[src/rtl/point_frame_rx_if.sv]
// rtl/point_frame_rx_if.sv - link byte/ack and payload output stream bundle for point_frame_rx
interface point_frame_rx_if;
    logic [7:0] link_data;
    logic       link_resp;
    logic [7:0] out_data;
    logic       out_valid;
    logic       out_ready;

    // Far end / consumer side
    modport master (output link_data, output out_ready,
                    input  link_resp, input  out_data, input out_valid);
    // Receiver side
    modport slave  (input  link_data, input  out_ready,
                    output link_resp, output out_data, output out_valid);
endinterface

[src/rtl/point_frame_rx.sv]
// rtl/point_frame_rx.sv - framed byte receiver with commit/rollback payload FIFO (option macro: P2P_RX_CSUM_EN)
module point_frame_rx #(
    parameter int         DEPTH = 16,
    parameter logic [7:0] SOF   = 8'h7E,
    parameter int         CNT_W = 8
) (
    input  logic             clock,
    input  logic             reset_n,
    point_frame_rx_if.slave  link,
    output logic             frame_err,
    output logic [CNT_W-1:0] ok_count,
    output logic [CNT_W-1:0] err_count
);
    localparam int AW = $clog2(DEPTH);

`ifdef P2P_RX_CSUM_EN
    typedef enum logic [1:0] {S_IDLE, S_LEN, S_PAYLOAD, S_CSUM} state_t;
`else
    typedef enum logic [1:0] {S_IDLE, S_LEN, S_PAYLOAD} state_t;
`endif

    state_t           state_q;
    logic [7:0]       rem_q;
    logic             ovf_q;
`ifdef P2P_RX_CSUM_EN
    logic [7:0]       sum_q;
`endif
    // Pointers carry one extra wrap bit so full and empty are distinguishable
    logic [AW:0]      rd_q, wc_q, ws_q;
    logic [AW:0]      rd_d, wc_d, ws_d, ws_inc;
    logic [7:0]       mem [DEPTH];
    logic [7:0]       out_data_q, head_d;
    logic             out_valid_q, resp_q, ferr_q;
    logic [CNT_W-1:0] ok_q, errc_q;
    logic             full, pop, we, commit, reject;

    // Per-byte decode: write enable, commit/reject decision and next pointers
    always_comb begin
        full   = ((ws_q - rd_q) == (AW+1)'(DEPTH));
        pop    = out_valid_q && link.out_ready;
        we     = 1'b0;
        commit = 1'b0;
        reject = 1'b0;
        case (state_q)
`ifndef P2P_RX_CSUM_EN
            S_LEN: begin
                if (link.link_data == 8'd0) commit = 1'b1;
            end
`endif
            S_PAYLOAD: begin
                we = !full;
`ifndef P2P_RX_CSUM_EN
                if (rem_q == 8'd1) begin
                    if (ovf_q || full) reject = 1'b1;
                    else               commit = 1'b1;
                end
`endif
            end
`ifdef P2P_RX_CSUM_EN
            S_CSUM: begin
                if (ovf_q || (8'(sum_q + link.link_data) != 8'd0)) reject = 1'b1;
                else                                               commit = 1'b1;
            end
`endif
            default: ;
        endcase
        ws_inc = ws_q + (AW+1)'(we);
        ws_d   = reject ? wc_q : ws_inc;
        wc_d   = commit ? ws_inc : wc_q;
        rd_d   = rd_q + (AW+1)'(pop);
        // A byte written this edge may become the new head (last-byte commit)
        if (we && (ws_q[AW-1:0] == rd_d[AW-1:0])) head_d = link.link_data;
        else                                      head_d = mem[rd_d[AW-1:0]];
    end

    // Payload storage; never reset, contents are only reachable via the pointers
    always_ff @(posedge clock) begin
        if (we) mem[ws_q[AW-1:0]] <= link.link_data;
    end

    // Frame parser FSM, pointers and registered outputs
    always_ff @(posedge clock or negedge reset_n) begin
        if (!reset_n) begin
            state_q     <= S_IDLE;
            rem_q       <= 8'd0;
            ovf_q       <= 1'b0;
`ifdef P2P_RX_CSUM_EN
            sum_q       <= 8'd0;
`endif
            rd_q        <= '0;
            wc_q        <= '0;
            ws_q        <= '0;
            out_data_q  <= 8'd0;
            out_valid_q <= 1'b0;
            resp_q      <= 1'b0;
            ferr_q      <= 1'b0;
            ok_q        <= '0;
            errc_q      <= '0;
        end else begin
            rd_q        <= rd_d;
            wc_q        <= wc_d;
            ws_q        <= ws_d;
            out_valid_q <= (wc_d != rd_d);
            out_data_q  <= head_d;
            resp_q      <= commit;
            ferr_q      <= reject;
            if (commit) ok_q   <= ok_q + CNT_W'(1);
            if (reject) errc_q <= errc_q + CNT_W'(1);
            case (state_q)
                S_IDLE: begin
                    if (link.link_data == SOF) state_q <= S_LEN;
                end
                S_LEN: begin
                    rem_q <= link.link_data;
                    ovf_q <= 1'b0;
`ifdef P2P_RX_CSUM_EN
                    sum_q <= link.link_data;
                    state_q <= (link.link_data == 8'd0) ? S_CSUM : S_PAYLOAD;
`else
                    state_q <= (link.link_data == 8'd0) ? S_IDLE : S_PAYLOAD;
`endif
                end
                S_PAYLOAD: begin
                    rem_q <= rem_q - 8'd1;
                    if (full) ovf_q <= 1'b1;
`ifdef P2P_RX_CSUM_EN
                    sum_q <= sum_q + link.link_data;
                    if (rem_q == 8'd1) state_q <= S_CSUM;
`else
                    if (rem_q == 8'd1) state_q <= S_IDLE;
`endif
                end
                default: state_q <= S_IDLE;
            endcase
        end
    end

    assign link.link_resp = resp_q;
    assign link.out_data  = out_data_q;
    assign link.out_valid = out_valid_q;
    assign frame_err      = ferr_q;
    assign ok_count       = ok_q;
    assign err_count      = errc_q;
endmodule

[src/flat_wrapper.sv]
// flat-port wrapper written by rule: the top's interface ports become plain ports
module point_frame_rx_flat 
#(
    parameter int         DEPTH = 16,
    parameter logic [7:0] SOF   = 8'h7E,
    parameter int         CNT_W = 8
)
  (clock, reset_n, frame_err, ok_count, err_count, link_link_data, link_out_ready, link_link_resp, link_out_data, link_out_valid);
  point_frame_rx_if link_i ();
  input  logic clock;
  input  logic reset_n;
  output logic frame_err;
  output logic [CNT_W-1:0] ok_count;
  output logic [CNT_W-1:0] err_count;
  input wire logic [$bits(link_i.link_data)-1:0] link_link_data;
  input wire logic [$bits(link_i.out_ready)-1:0] link_out_ready;
  output wire logic [$bits(link_i.link_resp)-1:0] link_link_resp;
  output wire logic [$bits(link_i.out_data)-1:0] link_out_data;
  output wire logic [$bits(link_i.out_valid)-1:0] link_out_valid;
  assign link_i.link_data = link_link_data;
  assign link_i.out_ready = link_out_ready;
  assign link_link_resp = link_i.link_resp;
  assign link_out_data = link_i.out_data;
  assign link_out_valid = link_i.out_valid;
  point_frame_rx #(.DEPTH(DEPTH), .SOF(SOF), .CNT_W(CNT_W)) u_core (.clock(clock), .reset_n(reset_n), .link(link_i), .frame_err(frame_err), .ok_count(ok_count), .err_count(err_count));
endmodule
[config.mk]
export PLATFORM = asap7
export DESIGN_NAME = point_frame_rx_flat
export DESIGN_NICKNAME = d
export VERILOG_FILES = /design/src/rtl/point_frame_rx_if.sv /design/src/rtl/point_frame_rx.sv /design/src/flat_wrapper.sv
export SDC_FILE = /design/constraint.sdc
export NUM_CORES = 1
export LEC_CHECK = 0
export BUFFER_PORTS_ARGS = -buffer_cell BUFx2_ASAP7_75t_R
export CAP_MARGIN = 20
export CORE_AREA = 1 1 15.6 15.8
export CORNER = WC
export CTS_CLUSTER_DIAMETER = 50
export DETAILED_ROUTE_END_ITERATION = 16
export DIE_AREA = 0 0 16.6 16.8
export PLACE_DENSITY = 0.92
export SLEW_MARGIN = 20
export SYNTH_ARGS = -nofsm -noshare
export SYNTH_HDL_FRONTEND = slang
export SYNTH_SLANG_ARGS = --single-unit
[constraint.sdc]
# times in ps, capacitances in fF
create_clock -name clock -period 1550 [get_ports clock]
set_clock_uncertainty 10 [all_clocks]
set_input_delay 310 -clock clock [delete_from_list [all_inputs] [get_ports clock]]
set_output_delay 310 -clock clock [all_outputs]
set_load 1 [all_outputs]
Word-level counts from Yosys, hierarchy flattened
Memory sizes are Yosys's and may differ from the RTL's. A register that Yosys moved wholly into a read port is not among the register bits.
Cells that the tools add are included.
{"block": "classes", "add_sub_neg": 6, "eq_ne": 9, "n_mux": 19, "n_reduce_logical": 9}
{"op": "$add 8x1->8 const B", "count": 2}
{"op": "$pmux 8 s2", "count": 1}
{"op": "$add 5x1->5", "count": 2}
{"op": "$mux 1", "count": 10}
{"op": "$mux 5", "count": 2}
{"op": "$eq 8x1->1 const B", "count": 1}
{"op": "$eq 8x7->1 const B", "count": 1}
{"op": "$logic_not 8->1", "count": 1}
{"op": "$sub 8x1->8 const B", "count": 1}
{"op": "$mux 2", "count": 3}
{"op": "$ne 2x1->1 const B", "count": 3}
{"op": "$pmux 2 s3", "count": 1}
{"op": "$eq 5x5->1 const B", "count": 1}
{"op": "$ne 5x5->1", "count": 1}
{"op": "$sub 5x5->5", "count": 1}
{"op": "$pmux 1 s2", "count": 2}
{"op": "$reduce_and 2->1", "count": 2}
{"op": "$eq 2x1->1 const B", "count": 1}
{"op": "$eq 2x2->1 const B", "count": 1}
{"op": "$logic_not 1->1", "count": 2}
{"op": "$logic_not 2->1", "count": 1}
{"op": "$reduce_bool 2->1", "count": 1}
{"op": "$logic_and 1x1->1", "count": 1}
{"op": "$logic_or 1x1->1", "count": 1}
{"block": "word_totals", "register_bits": 45, "ram_bits": 128, "input_bits": 11, "wordCells": 55, "mem_count": 1}
{"name": "u_core.mem", "depth": 16, "word_bits": 8, "rd": 1, "rd_ports_with_merged_regs": 1, "wr": 1, "line": "point_frame_rx.sv:31", "text": "logic [7:0] mem [DEPTH];"}

Depth between registers and ports, before layout
Gate-level depths: netlist (run 1).
{"block": "depth", "word_depth": 8, "ltp_mapped": 11, "mapped_depth_nobuf": 8}

Least setup slack after synthesis (run 1)
Ideal clock, no wire load.
{"block": "synth_path", "path_kind": "in2reg", "from": "input port link_link_data[0]", "to": "register u_core.ok_q[7], in the netlist u_core.ok_count[7]", "t_arrival_ps": 742.8, "slack_ps": 759.9, "cell_stages": 9, "path_buffers": 2, "cell_sequence": "BUFx6f > OR4x1 > OR4x1 > OA31x2 > BUFx6f > OR4x1 > OR3x1 > OR3x1 > XNOR2x1"}
{"block": "synth_via", "elab_chain_cells": 3}
{"element": "start: declaration", "line": "flat_wrapper.sv:15", "text": "input wire logic [$bits(link_i.link_data)-1:0] link_link_data;"}
{"element": "$logic_not 8->1", "line": "point_frame_rx.sv:47", "text": "if (link.link_data == 8'd0) commit = 1'b1;"}
{"element": "$mux 1", "line": "point_frame_rx.sv:47"}
{"element": "$pmux 1 s2", "line": "point_frame_rx.sv:44", "text": "case (state_q)"}
{"element": "end signal: assignment", "line": "point_frame_rx.sv:107", "text": "if (commit) ok_q <= ok_q + CNT_W'(1);"}
{"element": "end: declaration", "line": "point_frame_rx.sv:34", "text": "logic [CNT_W-1:0] ok_q, errc_q;"}
No other way between the ends.
A chain may end at the register's enable or synchronous reset.

Worst setup path after layout (run 1)
{"block": "layout_path", "from": "input port link_out_ready", "to": "register u_core.out_data_q[2], in the netlist u_core.link.out_data[2], read port of u_core.mem"}
{"block": "layout_via", "elab_chain_cells": 2}
{"element": "start: declaration", "line": "flat_wrapper.sv:16", "text": "input wire logic [$bits(link_i.out_ready)-1:0] link_out_ready;"}
{"element": "$logic_and 1x1->1", "line": "point_frame_rx.sv:40", "text": "pop = out_valid_q && link.out_ready;"}
{"element": "$add 5x1->5", "line": "point_frame_rx.sv:70", "text": "rd_d = rd_q + (AW+1)'(pop);"}
{"element": "end: declaration", "line": "point_frame_rx.sv:32", "text": "logic [7:0] out_data_q, head_d;"}
No other way between the ends.

==> results.cfg, run 1 <==
[outcome]
status = complete, no violations

[synthesis]
yosysUniqueCellTypes = 33
synth_seq_cells = 181
async_flop_share_pct = 29.3
ys_top_cells_by_count = OA21x2 (157), DFFHQNx1 (128), NAND2x1 (123)
seq_area_frac_synth_pct = 42.6
synth_largest_area_cell = DFFHQNx1
synth_area_leaders = DFFHQNx1 (28%), DFFASRHQNx1 (15%), OA21x2 (12%), NAND2x1 (8.0%), AOI211x1 (6.4%)
synth_warnings = 1
netlist_instances = 950
yosys.cell_count.top_type = OA21x2
syn_area_per_cell_um2 = 0.142
synth_simple_gate_area_share_pct = 17.6
synth_compound_area_share_pct = 27.9
synth_comb_area_leader = compound AO/OA/AOI/OAI gates
syn_area_um2 = 135
yosys.area_share.adder_pct = 0
synth-xor-area-share_pct = 5.27
synth_top_area_share_pct = 27.7
ys_dominant_reg_cell = DFFHQNx1

[place]
dp_cells = 1063
dp_hpwl_um = 1660
gp_congestion = 0.611
port_buffers = 37

[setup_path]
critPathKind = in -> reg
worstSetupStartpointType = primary input
cp-end-kind = flip-flop
cp.required_ps = 1626
rrSetupSlack_ps = 780
crit_arrival_ps = 924
crit_fanout = 18

[global_route]
grt_pass1_vias = 7796
grtUsageTotal_pct = 11.4
grt_max_degree = 67
overflow = 0
grt_pass1_wl_um = 4090

[floorplan]
initial_core_util_pct = 63.7
fp.dieW_um = 16.6
ioPinCount = 38
die_y_um = 16.8
rows = 54
core_region_area_um2 = 212
die_area_um2 = 279

[cells_and_area]
diodes = 0
stdcell_count = 1101
drive_gt1_share_pct = 34.9
nNetsFinal = 991
syn_to_final_growth_pct = 6.78

[clock_tree]
insertion_delay_ps = 127
path_clk_slew_ps = 26
clkSinkCount = 181
holdBufCountCts = 0
cts-root-buf = BUFx4
postCtsSetupRepairBufs = 0
clock_path_buffers = 2
cts_resized = 0
ctsHtreeMaxLevel = 4
cts_tree = built
cts_buffers = 17

[timing]
setup_viol = 0
tns_ps = 0
fin_crit_ps = 848
tightest_slew_ps = 240
max_freq_ghz = 1.18
finalHoldViolCount = 0
period_share_pct = 54.7
max_slew_margin_pct = 25.0
slew_viol_final = 0
rsz0062_at_grt = no

[pwr]
vdd_drop_max_mv = 1.20
power_uw = 485
power_density_nw_per_um2 = 3370
leakagePower_uw = 1.70

[route]
drc = 0
postRouteWirelength_um = 2630
antenna_left = 0
firstDrtPassIters = 4
drt_iter0_drc = 221
vias = 8874
drt-wirelength-per-cell_um = 2.39
avgViaCountPerCell = 8.06

[worst_hold_path]
hold_path_class = reg -> reg

[job]
maxCapViolations = 0
==> through the flow <==
| step | utilization [%] | cell area [um2] | hold WS (ps) | worst slack (ps) |
|---|---|---|---|---|
| after global routing | 68.0 | 144 | 70.7 | 699 |
| after floorplan | - | 137 | 68.8 | 760 |
| after CTS | 67.3 | 142 | 67.2 | 699 |
| after global placement | 64.5 | 137 | 70.3 | 590 |
| after detailed placement | 64.5 | 137 | 73.3 | 581 |
| final | 68.0 | 144 | 68.0 | 702 |
==> cell families after synthesis <==
group	Yosys count
AO/OA/AOI/OAI	321
AND/OR/NAND/NOR	264
flip-flops	181
buffers and inverters	139
XOR/XNOR	44
other	1
==> worst max-delay path, stage by stage <==
cell and delay (ps):
BUFx2 26, INVx1 20, OR3x1 52, XNOR2x2 108, INVx2 86, BUFx2 73, BUFx10 54, BUFx10 45
AOI211x1 27, OR3x1 28, OA211x2 41, OA31x2 40
==> flip-flops by register name, indices dropped and copies added (netlist names) <==
name,cells
u_core.ovf_q,1
u_core.wc_q,5
u_core.state_q,2
u_core.ws_q,5
u_core.frame_err,1
u_core.rem_q,8
u_core.mem,128
u_core.link.out_valid,1
u_core.ok_count,8
u_core.link.link_resp,1
u_core.link.out_data,8
u_core.err_count,8
u_core.rd_q,5
==> worst paths after layout <==
path | startpoint | endpoint | depth (start not counted)
min reg2reg | u_core.wc_q[1] | u_core.ws_q[1] | 1
min | u_core.wc_q[1] | u_core.ws_q[1] | 1
max reg2reg | u_core.state_q[0] | u_core.link.out_valid | 7
min in group asynchronous | reset_n | u_core.ok_count[6] | 1
max | link_out_ready | u_core.link.out_data[2] | 12
max in group asynchronous | reset_n | u_core.rem_q[7] | 2
==> layer usage <==
metal / part of all wire, % / routed length, um / global-route usage, % / vias up
M1: - / - / - / 3238
M2: 35 / 922 / 27.2 / 4907
M3: 51 / 1330 / 23.3 / 659
M4: 12 / 314 / 2.39 / 66
M5: 2.1 / 55 / 2.62 / 2
M6: 0 / 0 / 0 / 2
M7: 0.11 / 3 / 0 / -
==> where the power goes <==
| group | total, uW | switching (uW) | leakage [uW] | internal [uW] |
|---|---|---|---|---|
| combinational | 213 | 96.9 | 1.13 | 115 |
| sequential | 181 | 26.3 | 0.465 | 155 |
| clock | 90.8 | 42.7 | 0.106 | 48.0 |
| total | 485 | 166 | 1.70 | 317 |
==> final cells by class <==
type | instances | area [um2]
well taps | 108 | 3.15
clock buffers | 21 | 4.23
flip-flops and latches | 181 | 57.4
tie cells | 53 | 2.32
inverters | 50 | 2.23
repair buffers | 48 | 4.67
multi-input cells | 629 | 68.5
clock inverters | 11 | 1.52
fillers | 910 | 67.8
==> cell usage in the layout, fill, tap and decap left out, drive strengths merged, types with 2 or more instances in the layout <==
cell / n
AO21: 52
AND2: 15
XNOR2: 33
OA21: 157
OAI21: 24
OA31: 9
AND3: 7
TIEHI: 53
DFFASRHQN: 53
AOI21: 5
OR4: 6
INV: 59
AND5: 3
BUF: 69
NOR2: 31
OA211: 22
CKINVDC: 2
OR3: 50
AOI211: 49
NAND2: 123
XOR2: 11
OR5: 9
DFFHQN: 128
OR2: 18
Note: power is estimated with default switching activity, not from simulation.
==> run 2, diff against run 1 <==
- CORE_AREA: 1 1 15.6 15.8 -> 1 1 15.9 16.1
- DIE_AREA: 0 0 16.6 16.8 -> 0 0 16.9 17.1
- PLACE_DENSITY: 0.92 -> 0.89
- clock period: 1550 -> 830 ps (I/O delays scaled with it)
==> run 2 against run 1 <==
  * Combinational power grew 82%
  * Hold slack worse by 47 ps
  * Die area is 3.6% higher
  * Routed wire length is 7.0% lower
  * Clock power is 84% higher
  * Power is 83% higher
  * Global-route usage decreased by 1.1 points
  * Cell area did not move
  * Clock-buffer cell count up 3
  * Non-clock buffer count up 12
  * First-iteration DRC count fell by 27%
==> results.cfg, run 2 (synthesis results as in run 1) <==
[cells_and_area]
nNetsFinal = 1003
largest_register_ffs = 128
design_area_um2 = 144
layout_commonest_cell = OA21x2
syn_to_final_growth_pct = 6.78
stdcell_count = 1113
drive_gt1_share_pct = 35.6
layout_common_cells = OA21x2 (157), DFFHQNx1 (128), NAND2x1 (123)
nFillCells = 1026
diodes = 0

[place]
dp_cells = 1079
dp_slack_ps = 129
port_buffers = 37
dp_hpwl_um = 1610
gp_congestion = 0.596
postPlaceCellArea_um2 = 138

[timing]
tns_ps = 0
fin_ws_ps = 140
max_freq_ghz = 1.45
setup_viol = 0
slew_viol_final = 0
rsz0062_at_grt = no
tightest_slew_ps = 239
whs_ps = 21.4
max_slew_margin_pct = 25.5
fin_crit_ps = 690
period_share_pct = 83.1
finalHoldViolCount = 0

[floorplan]
core_region_area_um2 = 221
initial_core_util_pct = 61.1
fp.dieW_um = 16.9
ioPinCount = 38
die_y_um = 17.1
rows = 55
die_area_um2 = 289

[clock_tree]
cts_resized = 0
cts-root-buf = BUFx4
clock_path_buffers = 2
holdBufCountCts = 0
ctsHtreeMaxLevel = 4
insertion_delay_ps = 128
clkSinkCount = 181
cts_buffers = 17
path_clk_slew_ps = 26
postCtsSetupRepairBufs = 0
cts_tree = built

[route]
vias = 8614
top_layer_used = M5
postRouteWirelength_um = 2450
wl_m3_um = 1230
wl_m4_um = 259
avgViaCountPerCell = 7.74
firstDrtPassIters = 4
antenna_left = 0
drc = 0
drt-m2-wl_um = 918
drt_iter0_drc = 161
drt-wirelength-per-cell_um = 2.20

[setup_path]
worstSetupStartpointType = flip-flop
cp-end-kind = flip-flop
critPathKind = reg -> reg
critical_path.slowest_cell = DFFASRHQNx1
cp_common_cell = OR3x1
crit_fanout = 16
r2r_end = u_core.mem[14][4]
cp.required_ps = 924
rrSetupSlack_ps = 140
crit_arrival_ps = 784
worst_path_largest_cell_delay_ps = 136
worstRegToRegCells = 6
rr_startpoint = u_core.ws_q[1]
crit_path_cell_trace = XOR2x2 -> OR5x1 -> NAND2x1 -> OR3x1 -> OR3x1 -> OA21x2

[global_route]
grt_pass1_vias = 7792
overflow = 0
grt_pass1_wl_um = 3910
grtUsageTotal_pct = 10.3
grt_max_degree = 65

[worst_hold_path]
hold_path_class = in -> async

[job]
maxCapViolations = 0

[pwr]
power_density_nw_per_um2 = 6170
vdd_drop_max_mv = 2.59
leakagePower_uw = 1.70

[outcome]
status = complete, no violations
[run 2: cell count changes in the layout (fill, tap and decap cells not counted), moves of 2 or more]
cell     previous run  this run
BUFx16f             2         0
BUFx2              40        54
BUFx6f              0         2
INVx3               2         4
INVx5               4         1
[run 2: per-stage QoR]
step	utilization [%]	total power, uW
CTS	64.9	884
global route	65.3	915
detailed placement	62.5	722
finish	65.3	889
floorplan	-	680
global placement	62.5	716
[run 2: worst max path at each step]
stage	to	slack (ps)	depth (start not counted)	start
2_1_floorplan	u_core.ok_count[7]	184	9	link_link_data[0]
3_3_place_gp	u_core.link.out_data[6]	140	8	link_out_ready
3_5_place_dp	u_core.link.out_data[0]	129	8	link_out_ready
4_1_cts	u_core.mem[10][7]	155	6	u_core.ws_q[1]
5_1_grt	u_core.mem[10][7]	131	6	u_core.ws_q[1]
6_report	u_core.mem[14][4]	140	6	u_core.ws_q[1]
[run 2: power breakdown]
group          switching [uW]  internal, uW
sequential               45.5           289
clock                    72.6          94.5
combinational             179           206
total                     297           590
[run 2: critical path: cells and delay by family, from the launching register on]
family	cells	cell delay (ps)
XOR/XNOR	1	67
AO/OA/AOI/OAI	1	68
flip-flops	1	136
AND/OR/NAND/NOR	4	378
[run 2: area by class of cell]
| type | instances | area, um2 | area share [%] |
|---|---|---|---|
| Clock buffer | 24 | 4.71 | 3.27 |
| Clock inverter | 6 | 0.481 | 0.334 |
| Inverter | 50 | 2.23 | 1.55 |
| Multi-Input combinational cell | 629 | 68.5 | 47.5 |
| Sequential cell | 181 | 57.4 | 39.9 |
| Tap cell | 110 | 3.21 | 2.23 |
| Tie cell | 53 | 2.32 | 1.61 |
| Timing Repair Buffer | 60 | 5.16 | 3.58 |
[run 2: layer usage]
metal	global-route usage [%]	vias up
M7	0	-
M6	0	0
M5	1.89	0
M4	2.43	41
M3	20.9	506
M2	25.2	4807
M1	-	3260
==> run 3, diff against run 2 <==
- ABC_AREA: not set -> 1
- CORE_AREA: 1 1 15.9 16.1 -> 1 1 16.6 16.8
- DIE_AREA: 0 0 16.9 17.1 -> 0 0 17.6 17.8
- PLACE_DENSITY: 0.89 -> 0.86
- clock period: 830 -> 610 ps (I/O delays scaled with it)
==> run 3 against run 2 <==
  * Clock power increased by 49%
  * Largest cell class unchanged
  * Non-clock buffer count grew 27
  * Setup slack worse by 100 ps
  * Critical path type unchanged
  * Power up 41%
  * Critical endpoint is now u_core.link.out_valid
  * Sequential power rose by 28%
  * Sequential share of layout area down 0.53 points
==> results.cfg, run 3 <==
[route]
firstDrtPassIters = 4
vias = 8764
avgViaCountPerCell = 7.30
drt_iter0_drc = 202
drt-wirelength-per-cell_um = 2.06
drc = 0
postRouteWirelength_um = 2480
antenna_left = 0

[cells_and_area]
nFillCells = 1109
layout_common_cells = AO21x1 (246), NOR2x1 (146), DFFHQNx1 (128)
drive_gt1_share_pct = 20.4
nNetsFinal = 1082
diodes = 0
layout_commonest_cell = AO21x1
syn_to_final_growth_pct = 8.88
largest_register_ffs = 128

[synthesis]
seq_area_frac_synth_pct = 42.8
yosys.cell_count.top_type = AO21x1
synth_top_area_share_pct = 27.8
synth_largest_area_cell = DFFHQNx1
syn_area_per_cell_um2 = 0.135
ys_dominant_reg_cell = DFFHQNx1
synth_warnings = 1
yosysUniqueCellTypes = 37
synth_area_leaders = DFFHQNx1 (28%), AO21x1 (16%), DFFASRHQNx1 (15%), NOR2x1 (9.5%), AOI21x1 (4.2%)
netlist_instances = 995
syn_area_um2 = 134
ys_top_cells_by_count = AO21x1 (246), NOR2x1 (146), DFFHQNx1 (128)
synth_seq_cells = 181
async_flop_share_pct = 29.3

[place]
port_buffers = 37
dp_hpwl_um = 1720
gp_congestion = 0.598

[pwr]
leakagePower_uw = 1.71
swShare_pct = 36.4
p_switching_uw = 458
vdd_drop_max_mv = 3.51
p_int_uw = 797
p_comb_share_pct = 46.0
pwr-share-seq_pct = 34.2
power_density_nw_per_um2 = 8610
clkPwrFrac_pct = 19.8

[clock_tree]
cts_tree = built
postCtsSetupRepairBufs = 0
ctsHtreeMaxLevel = 4
clkSinkCount = 181
cts_buffers = 17
cts_resized = 0
clock_path_buffers = 2
holdBufCountCts = 1
insertion_delay_ps = 129
path_clk_slew_ps = 30
cts-root-buf = BUFx4

[timing]
rsz0062_at_grt = no
tns_ps = 0
whs_ps = 16.6
period_share_pct = 93.6
tightest_slew_ps = 169
finalHoldViolCount = 0
slew_viol_final = 0
max_slew_margin_pct = 47.1
fin_crit_ps = 571
setup_viol = 0
max_freq_ghz = 1.75

[global_route]
overflow = 0
grt_max_degree = 56
grt_pass1_wl_um = 4020
grtUsageTotal_pct = 9.82
grt_pass1_vias = 7981

[setup_path]
worstSetupStartpointType = flip-flop
critPathKind = reg -> reg
crit_arrival_ps = 653
crit_fanout = 9
cp.required_ps = 692
cp-end-kind = flip-flop

[floorplan]
die_area_um2 = 313
ioPinCount = 38
rows = 58
die_y_um = 17.8
core_region_area_um2 = 244
initial_core_util_pct = 55.0
fp.dieW_um = 17.6

[worst_hold_path]
hold_path_class = in -> async

[outcome]
status = complete, no violations

[job]
maxCapViolations = 0
==> run 3: critical path, cell delays in order, from the launching register on <==
cell	delay (ps)
DFFASRHQNx1	127
XNOR2x2	72
NAND3x1	32
OAI21x1	24
OAI21x1	42
BUFx3	63
OAI21x1	34
AOI21x1	28
NOR2x1	31
OAI21x1	18
NOR2x1	31
NAND3x2	22
==> run 3: area by class of cell <==
type                    count  area [um2]  share of cell area, %
clock buffers              21        4.43                   3.04
well taps                 116        3.38                   2.32
flip-flops and latches    181        57.4                   39.3
tie cells                  53        2.32                   1.59
inverters                  66        2.93                   2.01
clock inverters            11        2.90                   1.99
multi-input cells         665        65.5                   44.9
repair buffers             87        7.04                   4.83
==> run 3: worst paths after layout <==
kind                                        start                 endpoint  slack [ps]  cells past startpoint
worst max-delay path               u_core.rd_q[1]    u_core.link.out_valid          39                     11
max in group asynchronous                 reset_n           u_core.wc_q[3]         405                      3
worst max register to register     u_core.rd_q[1]    u_core.link.out_valid          39                     11
min in group clock              link_link_data[4]  u_core.link.out_data[4]          45                      4
worst min register to register     u_core.wc_q[4]           u_core.ws_q[4]          84                      1
worst min-delay path                      reset_n          u_core.rem_q[3]          17                      2
==> run 3: metrics by stage <==
stage / util (%) / total power [uW] / instance area [um2] / cells / worst slack [ps]
6_report: 59.9 / 1260 / 146 / 1200 / 38.8
5_1_grt: 59.9 / 1300 / 146 / 1200 / 20.4
4_1_cts: 59.9 / 1250 / 146 / 1200 / 42.2
3_5_place_dp: 56.9 / 1010 / 139 / 1167 / 30.9
3_3_place_gp: 56.9 / 1000 / 139 / 1167 / 37.0
2_1_floorplan: - / 939 / 136 / 1047 / 66.7
==> run 3: kinds of logic (layout without fill, tap and decap cells) <==
kind of cell	after synthesis	count (layout)	synth area share (%)
flip-flops	181	181	42.8
AO/OA/AOI/OAI	367	367	26.3
other	1	53	0.0326
AND/OR/NAND/NOR	262	262	18.3
buffers and inverters	148	185	8.26
XOR/XNOR	36	36	4.31
==> run 3: metal layers <==
metal  GRT usage, %  vias to the layer above  routed length (um)
M5             1.48                        2                  29
M1                -                     3390                   -
M7                0                        -                   0
M6                0                        0                   2
M3             19.9                      559                1240
M4             2.43                       38                 287
M2             24.1                     4775                 913
==> run 3: power groups by stage <==
| stage | clock network, uW | registers (uW) | logic (uW) |
|---|---|---|---|
| floorplan | 0 | 430 | 509 |
| global placement | 0 | 438 | 567 |
| detailed placement | 0 | 438 | 572 |
| CTS | 250 | 430 | 575 |
| global route | 258 | 434 | 604 |
| finish | 249 | 430 | 578 |
